===== config.mk =====
export PLATFORM = ihp-sg13g2
export DESIGN_NAME = i2s_row_sequencer
export DESIGN_NICKNAME = d
export VERILOG_FILES = /design/src/rtl/i2s_pkg.sv /design/src/rtl/i2s_word_prefetch.sv /design/src/rtl/i2s_row_sequencer.sv
export SDC_FILE = /design/constraint.sdc
export NUM_CORES = 1
export LEC_CHECK = 0
export ABC_AREA = 1
export BUFFER_PORTS_ARGS = -buffer_cell sg13g2_buf_2
export CAP_MARGIN = 20
export CELL_PAD_IN_SITES_DETAIL_PLACEMENT = 1
export CELL_PAD_IN_SITES_GLOBAL_PLACEMENT = 1
export CORE_ASPECT_RATIO = 0.8
export CORE_MARGIN = 18
export CORE_UTILIZATION = 48
export CTS_CLUSTER_DIAMETER = 60
export DETAILED_ROUTE_END_ITERATION = 8
export PLACE_DENSITY_LB_ADDON = 0.1
export SYNTH_ARGS = -nofsm -noshare
export SYNTH_HDL_FRONTEND = slang
export SYNTH_HIERARCHICAL = 1
export SYNTH_SLANG_ARGS = --single-unit

===== constraint.sdc =====
create_clock -name clk -period 2.7 [get_ports clk]
set_input_delay 0.81 -clock clk [delete_from_list [all_inputs] [get_ports clk]]
set_output_delay 0.81 -clock clk [all_outputs]
set_load 0.005 [all_outputs]

===== src/rtl/i2s_pkg.sv =====
// rtl/i2s_pkg.sv - shared types, field widths and header/word-count helpers for the row sequencer
package i2s_pkg;

    typedef enum logic [1:0] {
        ST_IDLE,
        ST_HEADER,
        ST_DATA,
        ST_GAP
    } seq_state_t;

    localparam int HDR_W  = 16;
    localparam int WORD_W = 16;
    localparam int ROW_W  = 6;
    localparam int IDX_W  = 8;
    localparam int DIM_W  = 4;
    localparam int CNT_W  = IDX_W + 1;
    localparam int ADDR_W = ROW_W + IDX_W;

    function automatic logic [HDR_W-1:0] make_header(
        input logic [DIM_W-1:0] nx,
        input logic [DIM_W-1:0] ny,
        input logic [ROW_W-1:0] row
    );
        return {nx, ny, 2'b00, row};
    endfunction

    // (nx+1)*(ny+1) needs the full 9 bits: 16*16 = 256.
    function automatic logic [CNT_W-1:0] word_count(
        input logic [DIM_W-1:0] nx,
        input logic [DIM_W-1:0] ny
    );
        logic [CNT_W-1:0] a;
        logic [CNT_W-1:0] b;
        a = CNT_W'(nx) + CNT_W'(1);
        b = CNT_W'(ny) + CNT_W'(1);
        return a * b;
    endfunction

endpackage


===== src/rtl/i2s_word_prefetch.sv =====
// rtl/i2s_word_prefetch.sv - one-deep word holding buffer with frame-memory request/accept handshake
module i2s_word_prefetch
    import i2s_pkg::*;
(
    input  logic              clk,
    input  logic              rst_n,
    input  logic              i_clear,
    input  logic              i_row_load,
    input  logic [ROW_W-1:0]  i_row,
    input  logic [CNT_W-1:0]  i_count,
    input  logic              buf_pop,
    output logic              buf_valid,
    output logic [WORD_W-1:0] o_buf_data,
    output logic              o_word_req,
    output logic [ADDR_W-1:0] o_word_addr,
    input  logic [WORD_W-1:0] i_word_data,
    input  logic              i_word_valid
);

    logic [ROW_W-1:0]  r_row;
    logic [IDX_W-1:0]  r_idx;
    logic [CNT_W-1:0]  r_left;
    logic [WORD_W-1:0] r_buf;
    logic              r_buf_valid;
    logic              w_accept;

    assign o_word_req  = (r_left != '0) && !r_buf_valid;
    assign o_word_addr = {r_row, r_idx};
    assign w_accept    = o_word_req && i_word_valid;
    assign buf_valid   = r_buf_valid;
    assign o_buf_data  = r_buf;

    always_ff @(posedge clk or negedge rst_n) begin
        if (!rst_n) begin
            r_row       <= '0;
            r_idx       <= '0;
            r_left      <= '0;
            r_buf       <= '0;
            r_buf_valid <= 1'b0;
        end else if (i_clear) begin
            r_left      <= '0;
            r_buf_valid <= 1'b0;
        end else begin
            // A row load only happens once the previous row is fully fetched,
            // so it never coincides with an accept.
            if (i_row_load) begin
                r_row  <= i_row;
                r_idx  <= '0;
                r_left <= i_count;
            end else if (w_accept) begin
                r_left <= r_left - CNT_W'(1);
                if (r_left != CNT_W'(1)) begin
                    r_idx <= r_idx + IDX_W'(1);
                end
            end

            if (w_accept) begin
                r_buf       <= i_word_data;
                r_buf_valid <= 1'b1;
            end else if (buf_pop) begin
                r_buf_valid <= 1'b0;
            end
        end
    end

endmodule


===== src/rtl/i2s_row_sequencer.sv =====
// rtl/i2s_row_sequencer.sv - row-by-row header+word serializer with gated bit clock; I2S_SEQ_STALL_CNT_EN adds stall_cnt
module i2s_row_sequencer
    import i2s_pkg::*;
#(
    parameter int NUM_ROWS   = 8,
    parameter int GAP_CYCLES = 2
) (
    input  logic              clk,
    input  logic              rst_n,
    input  logic              start,
    input  logic              abort,
    input  logic [DIM_W-1:0]  num_modules_x,
    input  logic [DIM_W-1:0]  num_modules_y,
    output logic              word_req,
    output logic [ADDR_W-1:0] word_addr,
    input  logic [WORD_W-1:0] word_data,
    input  logic              word_valid,
    output logic              i2s_data,
    output logic              i2s_clk_en,
    output logic              busy,
    output logic              frame_done
`ifdef I2S_SEQ_STALL_CNT_EN
    ,
    output logic [15:0]       stall_cnt
`endif
);

    localparam logic [ROW_W-1:0] LAST_ROW = ROW_W'(NUM_ROWS - 1);
    localparam logic [15:0]      GAP_LAST = 16'((GAP_CYCLES > 0) ? GAP_CYCLES - 1 : 0);
    localparam logic [3:0]       BIT_LAST = 4'(WORD_W - 1);

    seq_state_t        r_state;
    logic [DIM_W-1:0]  r_nx;
    logic [DIM_W-1:0]  r_ny;
    logic [ROW_W-1:0]  r_row;
    logic [CNT_W-1:0]  r_words;
    logic [CNT_W-1:0]  r_word_idx;
    logic [WORD_W-1:0] r_shift;
    logic [3:0]        r_bit;
    logic [15:0]       r_gap;
    logic              r_i2s_data;
    logic              r_clk_en;
    logic              r_busy;
    logic              r_frame_done;

    logic              w_buf_valid;
    logic [WORD_W-1:0] w_buf_data;
    logic              w_boundary;
    logic              w_row_end;
    logic              w_start_fire;
    logic              w_next_row;
    logic              w_buf_pop;
    logic              w_stall;
    logic              w_row_load;
    logic [ROW_W-1:0]  w_load_row;
    logic [CNT_W-1:0]  w_load_count;
    logic [HDR_W-1:0]  w_next_hdr;

    // r_bit == 0 means the bit on the line now is the last of its word.
    assign w_boundary   = ((r_state == ST_HEADER) || (r_state == ST_DATA)) && (r_bit == '0);
    assign w_row_end    = w_boundary && (r_state == ST_DATA) && (r_word_idx == r_words - CNT_W'(1));
    assign w_start_fire = (r_state == ST_IDLE) && start && !abort;
    assign w_next_row   = w_row_end && (r_row != LAST_ROW) && !abort;
    assign w_buf_pop    = w_boundary && !w_row_end && w_buf_valid && !abort;
    assign w_stall      = w_boundary && !w_row_end && !w_buf_valid && !abort;
    assign w_row_load   = w_start_fire || w_next_row;
    assign w_load_row   = w_start_fire ? '0 : r_row + ROW_W'(1);
    assign w_load_count = w_start_fire ? word_count(num_modules_x, num_modules_y) : r_words;
    assign w_next_hdr   = make_header(r_nx, r_ny, r_row + ROW_W'(1));

    i2s_word_prefetch u_prefetch (
        .clk          (clk),
        .rst_n        (rst_n),
        .i_clear      (abort),
        .i_row_load   (w_row_load),
        .i_row        (w_load_row),
        .i_count      (w_load_count),
        .buf_pop      (w_buf_pop),
        .buf_valid    (w_buf_valid),
        .o_buf_data   (w_buf_data),
        .o_word_req   (word_req),
        .o_word_addr  (word_addr),
        .i_word_data  (word_data),
        .i_word_valid (word_valid)
    );

    always_ff @(posedge clk or negedge rst_n) begin
        if (!rst_n) begin
            r_state      <= ST_IDLE;
            r_nx         <= '0;
            r_ny         <= '0;
            r_row        <= '0;
            r_words      <= '0;
            r_word_idx   <= '0;
            r_shift      <= '0;
            r_bit        <= '0;
            r_gap        <= '0;
            r_i2s_data   <= 1'b0;
            r_clk_en     <= 1'b0;
            r_busy       <= 1'b0;
            r_frame_done <= 1'b0;
        end else begin
            r_frame_done <= 1'b0;
            if (abort) begin
                r_state    <= ST_IDLE;
                r_busy     <= 1'b0;
                r_clk_en   <= 1'b0;
                r_word_idx <= '0;
            end else begin
                case (r_state)
                    ST_IDLE: begin
                        if (start) begin
                            r_nx       <= num_modules_x;
                            r_ny       <= num_modules_y;
                            r_words    <= word_count(num_modules_x, num_modules_y);
                            r_row      <= '0;
                            r_word_idx <= '0;
                            r_shift    <= make_header(num_modules_x, num_modules_y, '0);
                            r_i2s_data <= num_modules_x[DIM_W-1];
                            r_bit      <= BIT_LAST;
                            r_clk_en   <= 1'b1;
                            r_busy     <= 1'b1;
                            r_state    <= ST_HEADER;
                        end
                    end
                    ST_HEADER, ST_DATA: begin
                        if (r_bit != '0) begin
                            r_shift    <= {r_shift[WORD_W-2:0], 1'b0};
                            r_i2s_data <= r_shift[WORD_W-2];
                            r_bit      <= r_bit - 4'd1;
                            r_clk_en   <= 1'b1;
                        end else if (w_row_end) begin
                            r_word_idx <= '0;
                            if (r_row == LAST_ROW) begin
                                r_state      <= ST_IDLE;
                                r_busy       <= 1'b0;
                                r_clk_en     <= 1'b0;
                                r_frame_done <= 1'b1;
                            end else if (GAP_CYCLES == 0) begin
                                r_row      <= r_row + ROW_W'(1);
                                r_shift    <= w_next_hdr;
                                r_i2s_data <= w_next_hdr[HDR_W-1];
                                r_bit      <= BIT_LAST;
                                r_clk_en   <= 1'b1;
                                r_state    <= ST_HEADER;
                            end else begin
                                r_gap    <= '0;
                                r_clk_en <= 1'b0;
                                r_state  <= ST_GAP;
                            end
                        end else if (w_buf_valid) begin
                            r_shift    <= w_buf_data;
                            r_i2s_data <= w_buf_data[WORD_W-1];
                            r_bit      <= BIT_LAST;
                            r_clk_en   <= 1'b1;
                            if (r_state == ST_DATA) begin
                                r_word_idx <= r_word_idx + CNT_W'(1);
                            end
                            r_state    <= ST_DATA;
                        end else begin
                            // Withhold the clock edge; i2s_data keeps the last bit.
                            r_clk_en <= 1'b0;
                        end
                    end
                    ST_GAP: begin
                        if (r_gap == GAP_LAST) begin
                            r_row      <= r_row + ROW_W'(1);
                            r_shift    <= w_next_hdr;
                            r_i2s_data <= w_next_hdr[HDR_W-1];
                            r_bit      <= BIT_LAST;
                            r_clk_en   <= 1'b1;
                            r_state    <= ST_HEADER;
                        end else begin
                            r_gap <= r_gap + 16'd1;
                        end
                    end
                    default: r_state <= ST_IDLE;
                endcase
            end
        end
    end

`ifdef I2S_SEQ_STALL_CNT_EN
    logic [15:0] r_stall_cnt;

    always_ff @(posedge clk or negedge rst_n) begin
        if (!rst_n) begin
            r_stall_cnt <= '0;
        end else if (w_start_fire) begin
            r_stall_cnt <= '0;
        end else if (w_stall && (r_stall_cnt != 16'hFFFF)) begin
            r_stall_cnt <= r_stall_cnt + 16'd1;
        end
    end

    assign stall_cnt = r_stall_cnt;
`else
    logic w_unused_stall;
    assign w_unused_stall = w_stall;
`endif

    assign i2s_data   = r_i2s_data;
    assign i2s_clk_en = r_clk_en;
    assign busy       = r_busy;
    assign frame_done = r_frame_done;

endmodule


Yosys cells after proc, flatten, opt, wreduce, memory -nomap -nowiden:

Cells that the tools add are included.

* reductions and logical operators: 40
* multipliers: 1
* add/subtract/negate cells: 9
* eq/ne operators: 23
* muxes and demuxes: 69
* bitwise gates (word level): 1

Operators with widths (count)
* $mux 9: 10
* $mux 15: 5
* $mux 16: 4
* $pmux 15 s3: 1
* $pmux 16 s2: 1
* $mux 8: 3
* $mux 1: 23
* $mux 4: 5
* $mux 6: 3
* $ne 3x3->1 const B: 6
* $pmux 9 s2: 1
* $sub 9x1->9 const B: 2
* $add 16x1->16 const B: 1
* $eq 16x1->1 const B: 1
* $reduce_and 5->1: 3
* $mux 2: 7
* $logic_and 1x1->1: 12
* $ne 2x2->1 const B: 6
* $pmux 4 s3: 1
* $pmux 6 s2: 1
* $add 4x1->5 const B: 2
* $add 9x1->9 const B: 1
* $eq 9x9->1: 1
* $mul 5x5->9: 1
* other kinds (28): 42

* output and inout port bits: 19
* logic and storage cells: 161
* register bits after elaboration: 113

Logic depth before layout (Yosys ltp):

Gate-level depths: netlist (run 1).

* depth in word-level cells: 12
* depth in mapped cells: 25
* mapped depth without buffers: 24

Modules after synthesis:

Netlist (run 1), hierarchy kept.

By module, submodules not included
* i2s_row_sequencer: area an instance 8447.4 um^2, cells an instance 614, instances 1
* i2s_word_prefetch: area an instance 3601.4 um^2, cells an instance 232, instances 1

Worst setup path after synthesis (run 1):

OpenSTA, ideal clock, no wires.

* kind: input port to flip-flop
* start point: in num_modules_y[0]
* end point: reg u_prefetch.r_left[7]
* data required time: 2.577 ns
* data arrival time: 2.331 ns
* cell stages on the path: 21
* path buffers: 1
* path slack: 0.246 ns
* cells stage by stage: buf_16 -> nand2_2 -> xnor2_1 -> inv_1 -> nor2_2 -> nand2_2 -> nand2_2 -> xor2_1 -> xnor2_1 -> xnor2_1 -> nand2_1 -> nand2_1 -> nand2_2 -> nand2_2 -> nand2_2 -> nand2_2 -> nand2_2 -> nand2_2 -> nor2b_1 -> a21oi_1 -> a21oi_1

* cells in the longest elaborated chain, start to end: 5

RTL lines
* start: declaration: line i2s_row_sequencer.sv:13 `input logic [DIM_W-1:0] num_modules_y,`
* $add 4x1->5: line i2s_pkg.sv:35 `b = CNT_W'(ny) + CNT_W'(1);`
* $mul 5x5->9: line i2s_pkg.sv:36 `return a * b;`
* $mux 9: line i2s_row_sequencer.sv:68 `assign w_load_count = w_start_fire ? word_count(num_modules_x, num_modules_y) : r_words;`
* net w_load_count[7]: line i2s_row_sequencer.sv:56 `logic [CNT_W-1:0] w_load_count;`
* $mux 9: line i2s_word_prefetch.sv:46 `if (i_row_load) begin`
* $mux 9: line i2s_word_prefetch.sv:40 `end else if (i_clear) begin`
* end signal: assignment: line i2s_word_prefetch.sv:49 `r_left <= i_count;`
* end signal: assignment: line i2s_word_prefetch.sv:51 `r_left <= r_left - CNT_W'(1);`
* end: declaration: line i2s_word_prefetch.sv:22 `logic [CNT_W-1:0] r_left;`

The timed path passes the listed nets, and every way through them passes these cells.
A chain may end at the register's enable or synchronous reset.

Worst setup path after layout (run 1):

* start point: reg r_words[1]
* end point: reg u_prefetch.r_idx[2]

* cells in the longest elaborated chain, start to end: 8
* elaborated cells on any way between the ends: 10
* those cells by class: 1 x add/sub; 1 x eq/ne; 1 x mux; 7 x reduce/logical

RTL lines
* start: declaration: line i2s_row_sequencer.sv:36 `logic [CNT_W-1:0] r_words;`
* start signal: assignment: line i2s_row_sequencer.sv:115 `r_words <= word_count(num_modules_x, num_modules_y);`
* $sub 9x1->9 (*): line i2s_row_sequencer.sv:61 `assign w_row_end = w_boundary && (r_state == ST_DATA) && (r_word_idx == r_words - CNT_W'(1));`
* $eq 9x9->1 (*): line i2s_row_sequencer.sv:61
* $logic_and 1x1->1 (*): line i2s_row_sequencer.sv:61
* $logic_and 1x1->1 (*) (2 in series): line i2s_row_sequencer.sv:63 `assign w_next_row = w_row_end && (r_row != LAST_ROW) && !abort;`
* $logic_or 1x1->1 (*): line i2s_row_sequencer.sv:66 `assign w_row_load = w_start_fire || w_next_row;`
* net w_row_load: line i2s_row_sequencer.sv:54 `logic w_row_load;`
* $reduce_bool 2->1 (no line)
* $reduce_and 3->1 (no line)
* end signal: assignment: line i2s_word_prefetch.sv:53 `r_idx <= r_idx + IDX_W'(1);`
* end: declaration: line i2s_word_prefetch.sv:21 `logic [IDX_W-1:0] r_idx;`

Mark *: on every way through the listed nets, which the timed path passes. The rest lies on a longest branch.

==> results of run 1 <==
[synthesized netlist by cell type (all sizes together)]
master  instances
a22oi          16
and2            3
inv           109
a21o            5
buf            31
nand2b         14
nor2b          18
or2             2
nand3          54
dfrbpq        113
nor4            5
a221oi          7
xnor2          27
and3            1
nand3b          1
mux2           10
nor3           16
nand2         173
a21oi          56
xor2            7
nor2           86
nand4          10
o21ai          82
[area by class of cell]
| type | count | area [um^2] |
|---|---|---|
| Fill cell | 1722 | 10600 |
| Clock inverter | 15 | 81.6 |
| Clock buffer | 49 | 1500 |
| Multi-Input combinational cell | 593 | 5490 |
| Timing Repair Buffer | 114 | 925 |
| Inverter | 109 | 606 |
| Sequential cell | 113 | 5540 |
[timing repair]
item                                    CTS  global route
resized for setup                         0             0
setup buffers                             0             3
endpoints found under the setup margin    0            23
[report_power, final]
part / total (mW) / switching [mW] / internal (mW)
Clock: 2.46 / 0.693 / 1.77
Sequential: 3.30 / 0.271 / 3.03
Combinational: 1.58 / 0.975 / 0.608
Total: 7.35 / 1.94 / 5.41
[worst max-delay path, cell delays in order, from the launching register on]
cell and delay [ps]:
sg13g2_dfrbpq_1 220, sg13g2_nor2_2 110, sg13g2_nand3_1 100, sg13g2_buf_4 110
sg13g2_xnor2_1 150, sg13g2_o21ai_1 90, sg13g2_a21oi_1 70, sg13g2_nand3_1 90
sg13g2_nor3_1 100, sg13g2_nand4_1 200, sg13g2_nor2_1 150, sg13g2_inv_1 80
sg13g2_o21ai_1 100, sg13g2_buf_2 120, sg13g2_inv_1 60, sg13g2_nor2_2 100
sg13g2_inv_1 180, sg13g2_nand2_2 140, sg13g2_nand2_1 100, sg13g2_nand2_1 40
[flip-flops by register name, indices dropped and copies added (netlist names), 2 cells and up]
| name | cells |
|---|---|
| u_prefetch/r_idx | 8 |
| r_words | 9 |
| r_ny | 4 |
| u_prefetch/r_left | 9 |
| u_prefetch/o_buf_data | 16 |
| r_bit | 4 |
| r_nx | 4 |
| u_prefetch/r_row | 6 |
| r_gap | 16 |
| r_word_idx | 9 |
| r_state | 2 |
| r_shift | 15 |
| r_row | 6 |
[routing by layer]
layer	up-vias	track usage [%]	routed length, um
Metal5	-	0	0
Metal4	0	0	371
Metal3	82	14.1	10700
Metal2	2749	23.0	13500
Metal1	3137	-	-
[cell usage in the layout (no fill, tap or decap), drive strengths merged]
| master | count |
|---|---|
| a21o | 5 |
| nand2b | 14 |
| a22oi | 16 |
| nand2 | 173 |
| a221oi | 7 |
| nor4 | 5 |
| nor2b | 18 |
| o21ai | 82 |
| nor3 | 16 |
| nand3b | 1 |
| xor2 | 7 |
| dfrbpq | 113 |
| nand4 | 10 |
| nor2 | 86 |
| nand3 | 54 |
| a21oi | 56 |
| xnor2 | 27 |
| inv | 124 |
| and2 | 3 |
| buf | 163 |
| and3 | 1 |
| or2 | 2 |
| mux2 | 10 |
[final timing paths]
check                                                             end                             startpoint  cells after the start
worst min-delay path            u_prefetch/o_buf_data[13]$_DFFE_PN0P_  u_prefetch/o_buf_data[13]$_DFFE_PN0P_                      2
min in group asynchronous                         r_ny[3]$_DFFE_PN0P_                                  rst_n                      1
worst max register to register        u_prefetch/r_idx[2]$_DFFE_PN0P_                 r_words[1]$_DFFE_PN0P_                     19
worst max-delay path                  u_prefetch/r_idx[2]$_DFFE_PN0P_                 r_words[1]$_DFFE_PN0P_                     19
worst min register to register  u_prefetch/o_buf_data[13]$_DFFE_PN0P_  u_prefetch/o_buf_data[13]$_DFFE_PN0P_                      2
max in group asynchronous             u_prefetch/r_row[0]$_DFFE_PN0P_                                  rst_n                      4
[kinds of logic (layout without fill, tap and decap cells)]
kind of cell              count (synthesis)  after routing  share of synthesized area [%]
and+or+nand+nor                         383            383                           26.7
AOI/OAI and AO/OA                       166            166                           13.2
buffers and inverters                   140            287                           8.49
DFF                                     113            113                           45.9
xor gates and xnor gates                 34             34                           4.10
muxes                                    10             10                           1.51
[metrics by stage]
| step | setup slack, ps | area, um^2 |
|---|---|---|
| final | 288 | 14100 |
| after global placement | 111 | 12500 |
| after floorplan | 246 | 12000 |
| after global routing | 10.8 | 14100 |
| after CTS | 85.5 | 14100 |
| after detailed placement | -6.63 | 12500 |
==> results.cfg, run 1 <==
[floorplanning]
tapCellCount = 0
die_x_um = 213
die_area_um2 = 37900
count_of_pins_on_the_block_boundary = 48
fp.coreArea_um2 = 24700
rows = 37
floorplan.initialDensity_pct = 48.8
die_height_um = 178

[timing]
layout_worst_path_cycle_share_pct = 89.4
max_fanout_violation_count = 1
relSlewSlack_pct = 85.4
whs_ps = 292
clock_skew_ps = 5.93
finalHoldViolations = 0
setup_repair_after_global_routing_missed_its_margin = false
pins_over_their_slew_limit = 0
totalNegativeSetupSlack_ps = 0
maxClockFrequency_mhz = 415
final.min_clock_period_ps = 2410
max_slew.worst_pin.slew_ps = 365
finalSetupViolCount = 0

[power_and_ir_drop]
power.density_nw_per_um2 = 520
max-vdd-ir-drop_mv = 8.64
leakage_power_nw = 639
p_total_mw = 7.35

[final_layout]
layout-area-overhead-vs-synth_pct = 17.4
n_antenna_cell = 0
nNetsFinal = 1009
final_core_utilization_pct = 57.2
layoutNonFillerInstCount = 993
layout-drive-gt1-share_pct = 15.4

[drt]
drtPass1Iterations = 4
vias_per_cell = 6.01
ant_nets = 0
drtIter0Drc = 276
wl_per_cell_um = 24.8
vias = 5968
drt_wl_total_um = 24600
residual_drc_count = 0

[run]
number_of_max_capacitance_violations_reported = 0

[grt]
grt_antenna_before_repair = 0
first_global_vias = 6301
grt_start_max_net_pins = 17
grt_pass1_wl_um = 40400
grt.overflow.total = 0
track_usage_pct = 9.02

[placement]
place.detailed.instances = 926
port_buffers = 47
routabilityCongestion = 0.512
dpl.hpwl_um = 19100

[synthesis]
net_count_of_the_mapped_netlist = 875
register_bit_total_from_synthesis = 113
post_synth_main_area_contributors = sg13g2_dfrbpq_1 46%, sg13g2_nand2_1 9.2%, sg13g2_o21ai_1 6.2%, sg13g2_inv_1 4.6%, sg13g2_nor2_1 4.3%
synth_cell_types = 34
post-synth-top-area-fraction_pct = 45.9
synth_largest_area_cell = sg13g2_dfrbpq_1
yosys_warnings = 4
netlist_instances = 846
synth_sequential_area_ratio_pct = 45.9
synthesis.area_per_instance_um2 = 14.2
synth_cell_area_um2 = 12000

[clocking]
cts-root-buf = sg13g2_buf_8
postCtsHoldBufs = 0
cts-buffers-inserted = 49
clock_tree_from_tritoncts = done
clk_pin_slew_worst_setup_hold_paths_ps = 20
cts-root-to-sink-buffers = 3
worst_skew_pair.late_latency_ps = 370
cts.sinks = 113
cts.htree.levels = 5

[worst_setup_path]
r2r_slack_ps = 290
worst_setup_path_end_kind = register
required_ps = 2950
cp.arrival_ps = 2660
worst_setup_path_start_kind = register
worstSetupPathType = register to register
cp_max_fo = 8

[hold_path]
hold_class = register to register

[status]
outcome = complete, but fails checks
failing_checks = max-fanout violations
No activity file was read; power rests on OpenSTA's default activity.
==> run 2: changes to the inputs <==
- ABC_AREA: 1 -> unset
- CORE_UTILIZATION: 48 -> 49
==> run 2 against run 1 <==
Net effect: the flow still finishes with violations (max-fanout violations); first-iteration DRC count increased by 69%; area after synthesis is 10% higher; sequential share of layout area is 3.2 points lower; clock power barely moved; critical path type unchanged; critical endpoint is now u_prefetch/r_row[1]$_DFFE_PN0P_; flip-flop and latch count unchanged; design area up 8.9%.
==> results.cfg, run 2 <==
[status]
outcome = complete, but fails checks
failing_checks = max-fanout violations

[power_and_ir_drop]
max-vdd-ir-drop_mv = 8.56
leakage_power_nw = 671
power.density_nw_per_um2 = 454

[timing]
setup_repair_after_global_routing_missed_its_margin = false
final.min_clock_period_ps = 2510
maxClockFrequency_mhz = 399
finalSetupViolCount = 0
max_fanout_violation_count = 1
finalHoldViolations = 0
layout_worst_path_cycle_share_pct = 92.8
pins_over_their_slew_limit = 0
max_slew.worst_pin.slew_ps = 356
clock_skew_ps = 7.23
relSlewSlack_pct = 85.8

[final_layout]
layout.cells.most_common = sg13g2_o21ai_1
layout-drive-gt1-share_pct = 11.6
n_antenna_cell = 0
final_design_area_no_fill_um2 = 15400
most-common-layout-cells = 119 x sg13g2_o21ai_1, 113 x sg13g2_dfrbpq_1, 105 x sg13g2_buf_1
nNetsFinal = 1059
final_core_utilization_pct = 58.5
sequential_cell_area_um2 = 5540
layout-area-overhead-vs-synth_pct = 16.0
layoutNonFillerInstCount = 1043
multi_input_comb_area_um2 = 6810
num-fill-cells = 1791

[hold_path]
worst_hold_depth = 2
holdCritStartpoint = r_shift[4]$_DFFE_PN0P_
hold_class = register to register
timing.hold.worst_endpoint = r_shift[4]$_DFFE_PN0P_

[placement]
routabilityCongestion = 0.484
dpl.hpwl_um = 22700
placedInstanceArea_um2 = 13800
port_buffers = 47
place.detailed.instances = 979

[worst_setup_path]
critical_path.slowest_cell = sg13g2_or4_1
worst_r2r_endpoint = u_prefetch/r_row[1]$_DFFE_PN0P_
required_ps = 2950
worst_setup_path_end_kind = register
timing.reg2reg.worst_path_depth = 13
crit_chain = or4_1, nor4_2, xor2_1, a21oi_1, o21ai_1, nand3_1, inv_1, nand3_1, nand2_1, inv_1, nor2_1, buf_1, mux2_1
r2r_slack_ps = 190
worst_setup_path_start_kind = register
critPathLaunch = r_words[1]$_DFFE_PN0P_
critPathMaxStageDelay_ps = 270
critPathTopFamily = simple AND/OR/NAND/NOR gates
cp.arrival_ps = 2750
worstPathBufferInverterCount = 3
cp_max_fo = 8
rr_startpoint = r_words[1]$_DFFE_PN0P_
worstSetupPathType = register to register

[synthesis]
synth_largest_area_cell = sg13g2_dfrbpq_1
post_synth_main_area_contributors = sg13g2_dfrbpq_1 42%, sg13g2_o21ai_1 8.1%, sg13g2_nand2_1 5.2%, sg13g2_mux2_1 4.8%, sg13g2_nor2_1 3.8%
net_count_of_the_mapped_netlist = 916
yosys.cell_count.top_type = sg13g2_o21ai_1
synth_cell_types = 39
synth.top_cells.by_count = 119 x sg13g2_o21ai_1, 113 x sg13g2_dfrbpq_1, 95 x sg13g2_nand2_1
post-synth-top-area-fraction_pct = 41.7
synth_cell_area_um2 = 13300
yosys_warnings = 4
synthesis.area_per_instance_um2 = 15.0
synth_sequential_area_ratio_pct = 41.7
netlist_instances = 887
synth-main-ff-cell = sg13g2_dfrbpq_1
register_bit_total_from_synthesis = 113

[drt]
drt_wl_total_um = 30000
vias = 6938
drtIter0Drc = 466
residual_drc_count = 0
vias_per_cell = 6.65
ant_nets = 0
wl_per_cell_um = 28.8
drtPass1Iterations = 5

[clocking]
clk_pin_slew_worst_setup_hold_paths_ps = 30
cts_resized = 0
cts-root-buf = sg13g2_buf_8
clock_tree_from_tritoncts = done
postCtsHoldBufs = 0
post-cts-setup-buffer-count = 0
cts-buffers-inserted = 49
cts-root-to-sink-buffers = 3
cts.sinks = 113
cts.htree.levels = 5
worst_skew_pair.late_latency_ps = 370

[floorplanning]
die_height_um = 183
die_area_um2 = 40300
tapCellCount = 0
floorplan.initialDensity_pct = 50.4
rows = 38
count_of_pins_on_the_block_boundary = 48
fp.coreArea_um2 = 26300
die_x_um = 220

[grt]
track_usage_pct = 10.1
grt_pass1_wl_um = 48400
grt.overflow.total = 0
grt_start_max_net_pins = 17
grt_antenna_before_repair = 0
first_global_vias = 7260

[run]
number_of_max_capacitance_violations_reported = 0
## run 2: changes by cell type in the layout (fill, tap and decap cells not counted), moves of 15 or more
cell             delta
sg13g2_mux2_1      +25
sg13g2_nand2_2     -21
sg13g2_inv_1       -69
sg13g2_nand2_1     -57
sg13g2_buf_1       +42
sg13g2_a221oi_1    +15
sg13g2_o21ai_1     +37
sg13g2_nor3_1      +21
sg13g2_and2_1      +18
## run 2: kinds of logic after synthesis
logic type	share of synthesized area, %
buffers and inverters	6.97
AO/OA/AOI/OAI	17.5
multiplexers	5.69
flip-flops	41.7
AND/OR/NAND/NOR	24.3
XOR/XNOR	3.83
## run 2: layout make-up
class                      instances  share of cell area [%]
multi-input combinational        672                    44.3
sequential                       113                    35.9
timing repair buffer             160                    8.28
clock buffer                      49                    9.77
inverter                          34                    1.21
clock inverter                    15                   0.530
## run 2: through the flow
step                total power, mW  TNS, ps  hold slack, ps  setup WS, ps
floorplan                      4.11        0             263           229
global placement               4.44        0             273          75.6
detailed placement             4.53    -5.59             277         -5.59
CTS                            7.01        0             283           235
global route                   7.32        0             298          18.1
finish                         6.99        0             287           194
## run 2: worst max-delay path by stage
stage                                  endpoint  depth (start not counted)
5_1_grt         u_prefetch/r_row[3]$_DFFE_PN0P_                         13
4_1_cts         u_prefetch/r_row[1]$_DFFE_PN0P_                         13
3_5_place_dp   u_prefetch/r_left[6]$_DFFE_PN0P_                         14
3_3_place_gp   u_prefetch/r_left[6]$_DFFE_PN0P_                         13
6_report        u_prefetch/r_row[1]$_DFFE_PN0P_                         13
2_1_floorplan  u_prefetch/r_left[6]$_DFFE_PN0P_                         12
## run 2: worst min-delay path, stage by stage (launching register included)
cell and delay [ps]:
sg13g2_dfrbpq_1 170, sg13g2_nand2_1 40, sg13g2_o21ai_1 40
## run 2: routing by layer
metal   GRT usage (%)  routed length (um)
Metal2           25.4               16000
Metal3           15.9               13400
Metal4         0.0109                 638
Metal5              0                   0
## run 2: power by group
part	switching, mW	total (mW)	internal (mW)
clock network	0.692	2.46	1.77
registers	0.274	3.16	2.89
logic	0.777	1.37	0.588
==> run 3: changes to the inputs <==
- CORE_ASPECT_RATIO: 0.8 -> 1.5
==> run 3 against run 2 <==
Net effect: the run still ends with max-fanout violations unresolved; routed wire length up 1.2%; cell count increased by 0.48%; total power about the same; global-route usage up 0.21 points; count of clock-buffer cells in the layout is the same; sequential power hardly changed; setup slack better by 21 ps; critical path type unchanged.
==> results.cfg, run 3 (synthesized netlist as in run 2, its figures left out) <==
[placement]
place_worst_setup_slack_ps = -57.5
port_buffers = 47
routabilityCongestion = 0.499
dpl.hpwl_um = 23400

[floorplanning]
floorplan.initialDensity_pct = 49.5
fp.coreArea_um2 = 26800
die_x_um = 170
rows = 53
die_area_um2 = 40500
count_of_pins_on_the_block_boundary = 48
tapCellCount = 0
die_height_um = 238

[clocking]
cts-root-buf = sg13g2_buf_8
cts_resized = 0
post-cts-setup-buffer-count = 0
clk_pin_slew_worst_setup_hold_paths_ps = 20
cts.htree.levels = 5
cts-buffers-inserted = 49
cts.sinks = 113
cts-root-to-sink-buffers = 3
postCtsHoldBufs = 0
clock_tree_from_tritoncts = done
worst_skew_pair.late_latency_ps = 360

[power_and_ir_drop]
max-vdd-ir-drop_mv = 5.47
leakage_power_nw = 700
power.density_nw_per_um2 = 453
p_total_mw = 6.99

[worst_setup_path]
rr_startpoint = r_words[2]$_DFFE_PN0P_
required_ps = 2910
worstPathBufferInverterCount = 2
cp_max_fo = 8
critPathLaunch = r_words[2]$_DFFE_PN0P_
worstSetupPathType = register to register
critPathTopFamily = simple AND/OR/NAND/NOR gates
timing.reg2reg.worst_path_depth = 13
worst_r2r_endpoint = u_prefetch/r_left[6]$_DFFE_PN0P_
worst_setup_path_start_kind = register
worstSetupPathDepth = 13
cp.arrival_ps = 2700
worst_setup_path_end_kind = register
crit_chain = or4_1, nor4_2, xor2_1, a21oi_1, o21ai_1, nand3_1, inv_1, nand3_1, nand2_1, inv_1, nor2_1, a21oi_1, a221oi_1
critical_path.slowest_cell = sg13g2_nor2_1
critPathMaxStageDelay_ps = 420
crit_end = u_prefetch/r_left[6]$_DFFE_PN0P_
r2r_slack_ps = 220

[timing]
relSlewSlack_pct = 81.1
max_fanout_violation_count = 1
pins_over_their_slew_limit = 0
finalHoldViolations = 0
whs_ps = 284
layout_worst_path_cycle_share_pct = 92.0
finalSetupViolCount = 0
totalNegativeSetupSlack_ps = 0
setup_repair_after_global_routing_missed_its_margin = false
final.min_clock_period_ps = 2480
finalWorstSetupSlack_ps = 215
max_slew.worst_pin.slew_ps = 474
maxClockFrequency_mhz = 402
clock_skew_ps = 8.45

[grt]
grt.overflow.total = 0
grt_pass1_wl_um = 48100
grt_antenna_before_repair = 0
layer_with_the_highest_usage_after_global_routing = Metal2
metal4_grt_util_pct = 0.282
use_metal3_pct = 12.7
first_global_vias = 6986
track_usage_pct = 10.3
grt_start_max_net_pins = 17
globalRoutemetal2Util_pct = 30.3

[final_layout]
nNetsFinal = 1064
layout-drive-gt1-share_pct = 11.5
most-common-layout-cells = 119 x sg13g2_o21ai_1, 113 x sg13g2_dfrbpq_1, 111 x sg13g2_buf_1
layout-area-overhead-vs-synth_pct = 16.2
layout.cells.most_common = sg13g2_o21ai_1
n_antenna_cell = 0

[status]
outcome = complete, but fails checks
failing_checks = max-fanout violations

[run]
number_of_max_capacitance_violations_reported = 0

[hold_path]
hold_class = register to register

[drt]
drtPass1Iterations = 5
drtIter0Drc = 527
residual_drc_count = 0
ant_nets = 0
vias = 7034
vias_per_cell = 6.71
wl_per_cell_um = 29.0
drt_wl_total_um = 30300
[run 3: through the flow]
stage / utilization, % / instances / instance area (um^2)
6_report: 57.5 / 1048 / 15400
2_1_floorplan: - / 887 / 13300
5_1_grt: 57.5 / 1048 / 15400
3_5_place_dp: 51.6 / 984 / 13800
3_3_place_gp: 51.6 / 984 / 13800
4_1_cts: 57.5 / 1048 / 15400
[run 3: how the worst min path moves through the flow]
stage	start	endpoint	slack [ps]	depth (start not counted)
floorplan	r_shift[3]$_DFFE_PN0P_	r_shift[3]$_DFFE_PN0P_	260	2
global placement	r_ny[3]$_DFFE_PN0P_	r_ny[3]$_DFFE_PN0P_	270	2
detailed placement	r_shift[3]$_DFFE_PN0P_	r_shift[3]$_DFFE_PN0P_	280	2
CTS	r_shift[3]$_DFFE_PN0P_	r_shift[3]$_DFFE_PN0P_	280	2
global route	r_shift[3]$_DFFE_PN0P_	r_shift[3]$_DFFE_PN0P_	290	2
finish	i2s_data$_DFFE_PN0P_	i2s_data$_DFFE_PN0P_	280	2
[run 3: power breakdown]
group	internal, mW	switching (mW)	total (mW)
Combinational	0.592	0.783	1.38
Clock	1.77	0.700	2.47
Sequential	2.89	0.263	3.15
[run 3: area by class of cell]
cell class                      instances  area [um^2]
Clock buffer                           49         1500
Clock inverter                         15         81.6
Fill cell                            1824        11400
Inverter                               34          187
Multi-Input combinational cell        672         6810
Sequential cell                       113         5540
Timing Repair Buffer                  165         1310
[run 3: worst reg2reg max path, stage by stage, from the launching register on]
cell and delay [ps]:
sg13g2_dfrbpq_1 210, sg13g2_or4_1 280, sg13g2_nor4_2 180, sg13g2_xor2_1 150, sg13g2_a21oi_1 90, sg13g2_o21ai_1 130, sg13g2_nand3_1 170, sg13g2_inv_1 90
sg13g2_nand3_1 100, sg13g2_nand2_1 60, sg13g2_inv_1 160, sg13g2_nor2_1 420, sg13g2_a21oi_1 150, sg13g2_a221oi_1 150
[run 3: routing by layer]
metal,routed length [um],vias to the layer above
Metal2,18300,3358
Metal3,11000,155
Metal4,991,0
Metal5,0,-
Metal1,-,3521
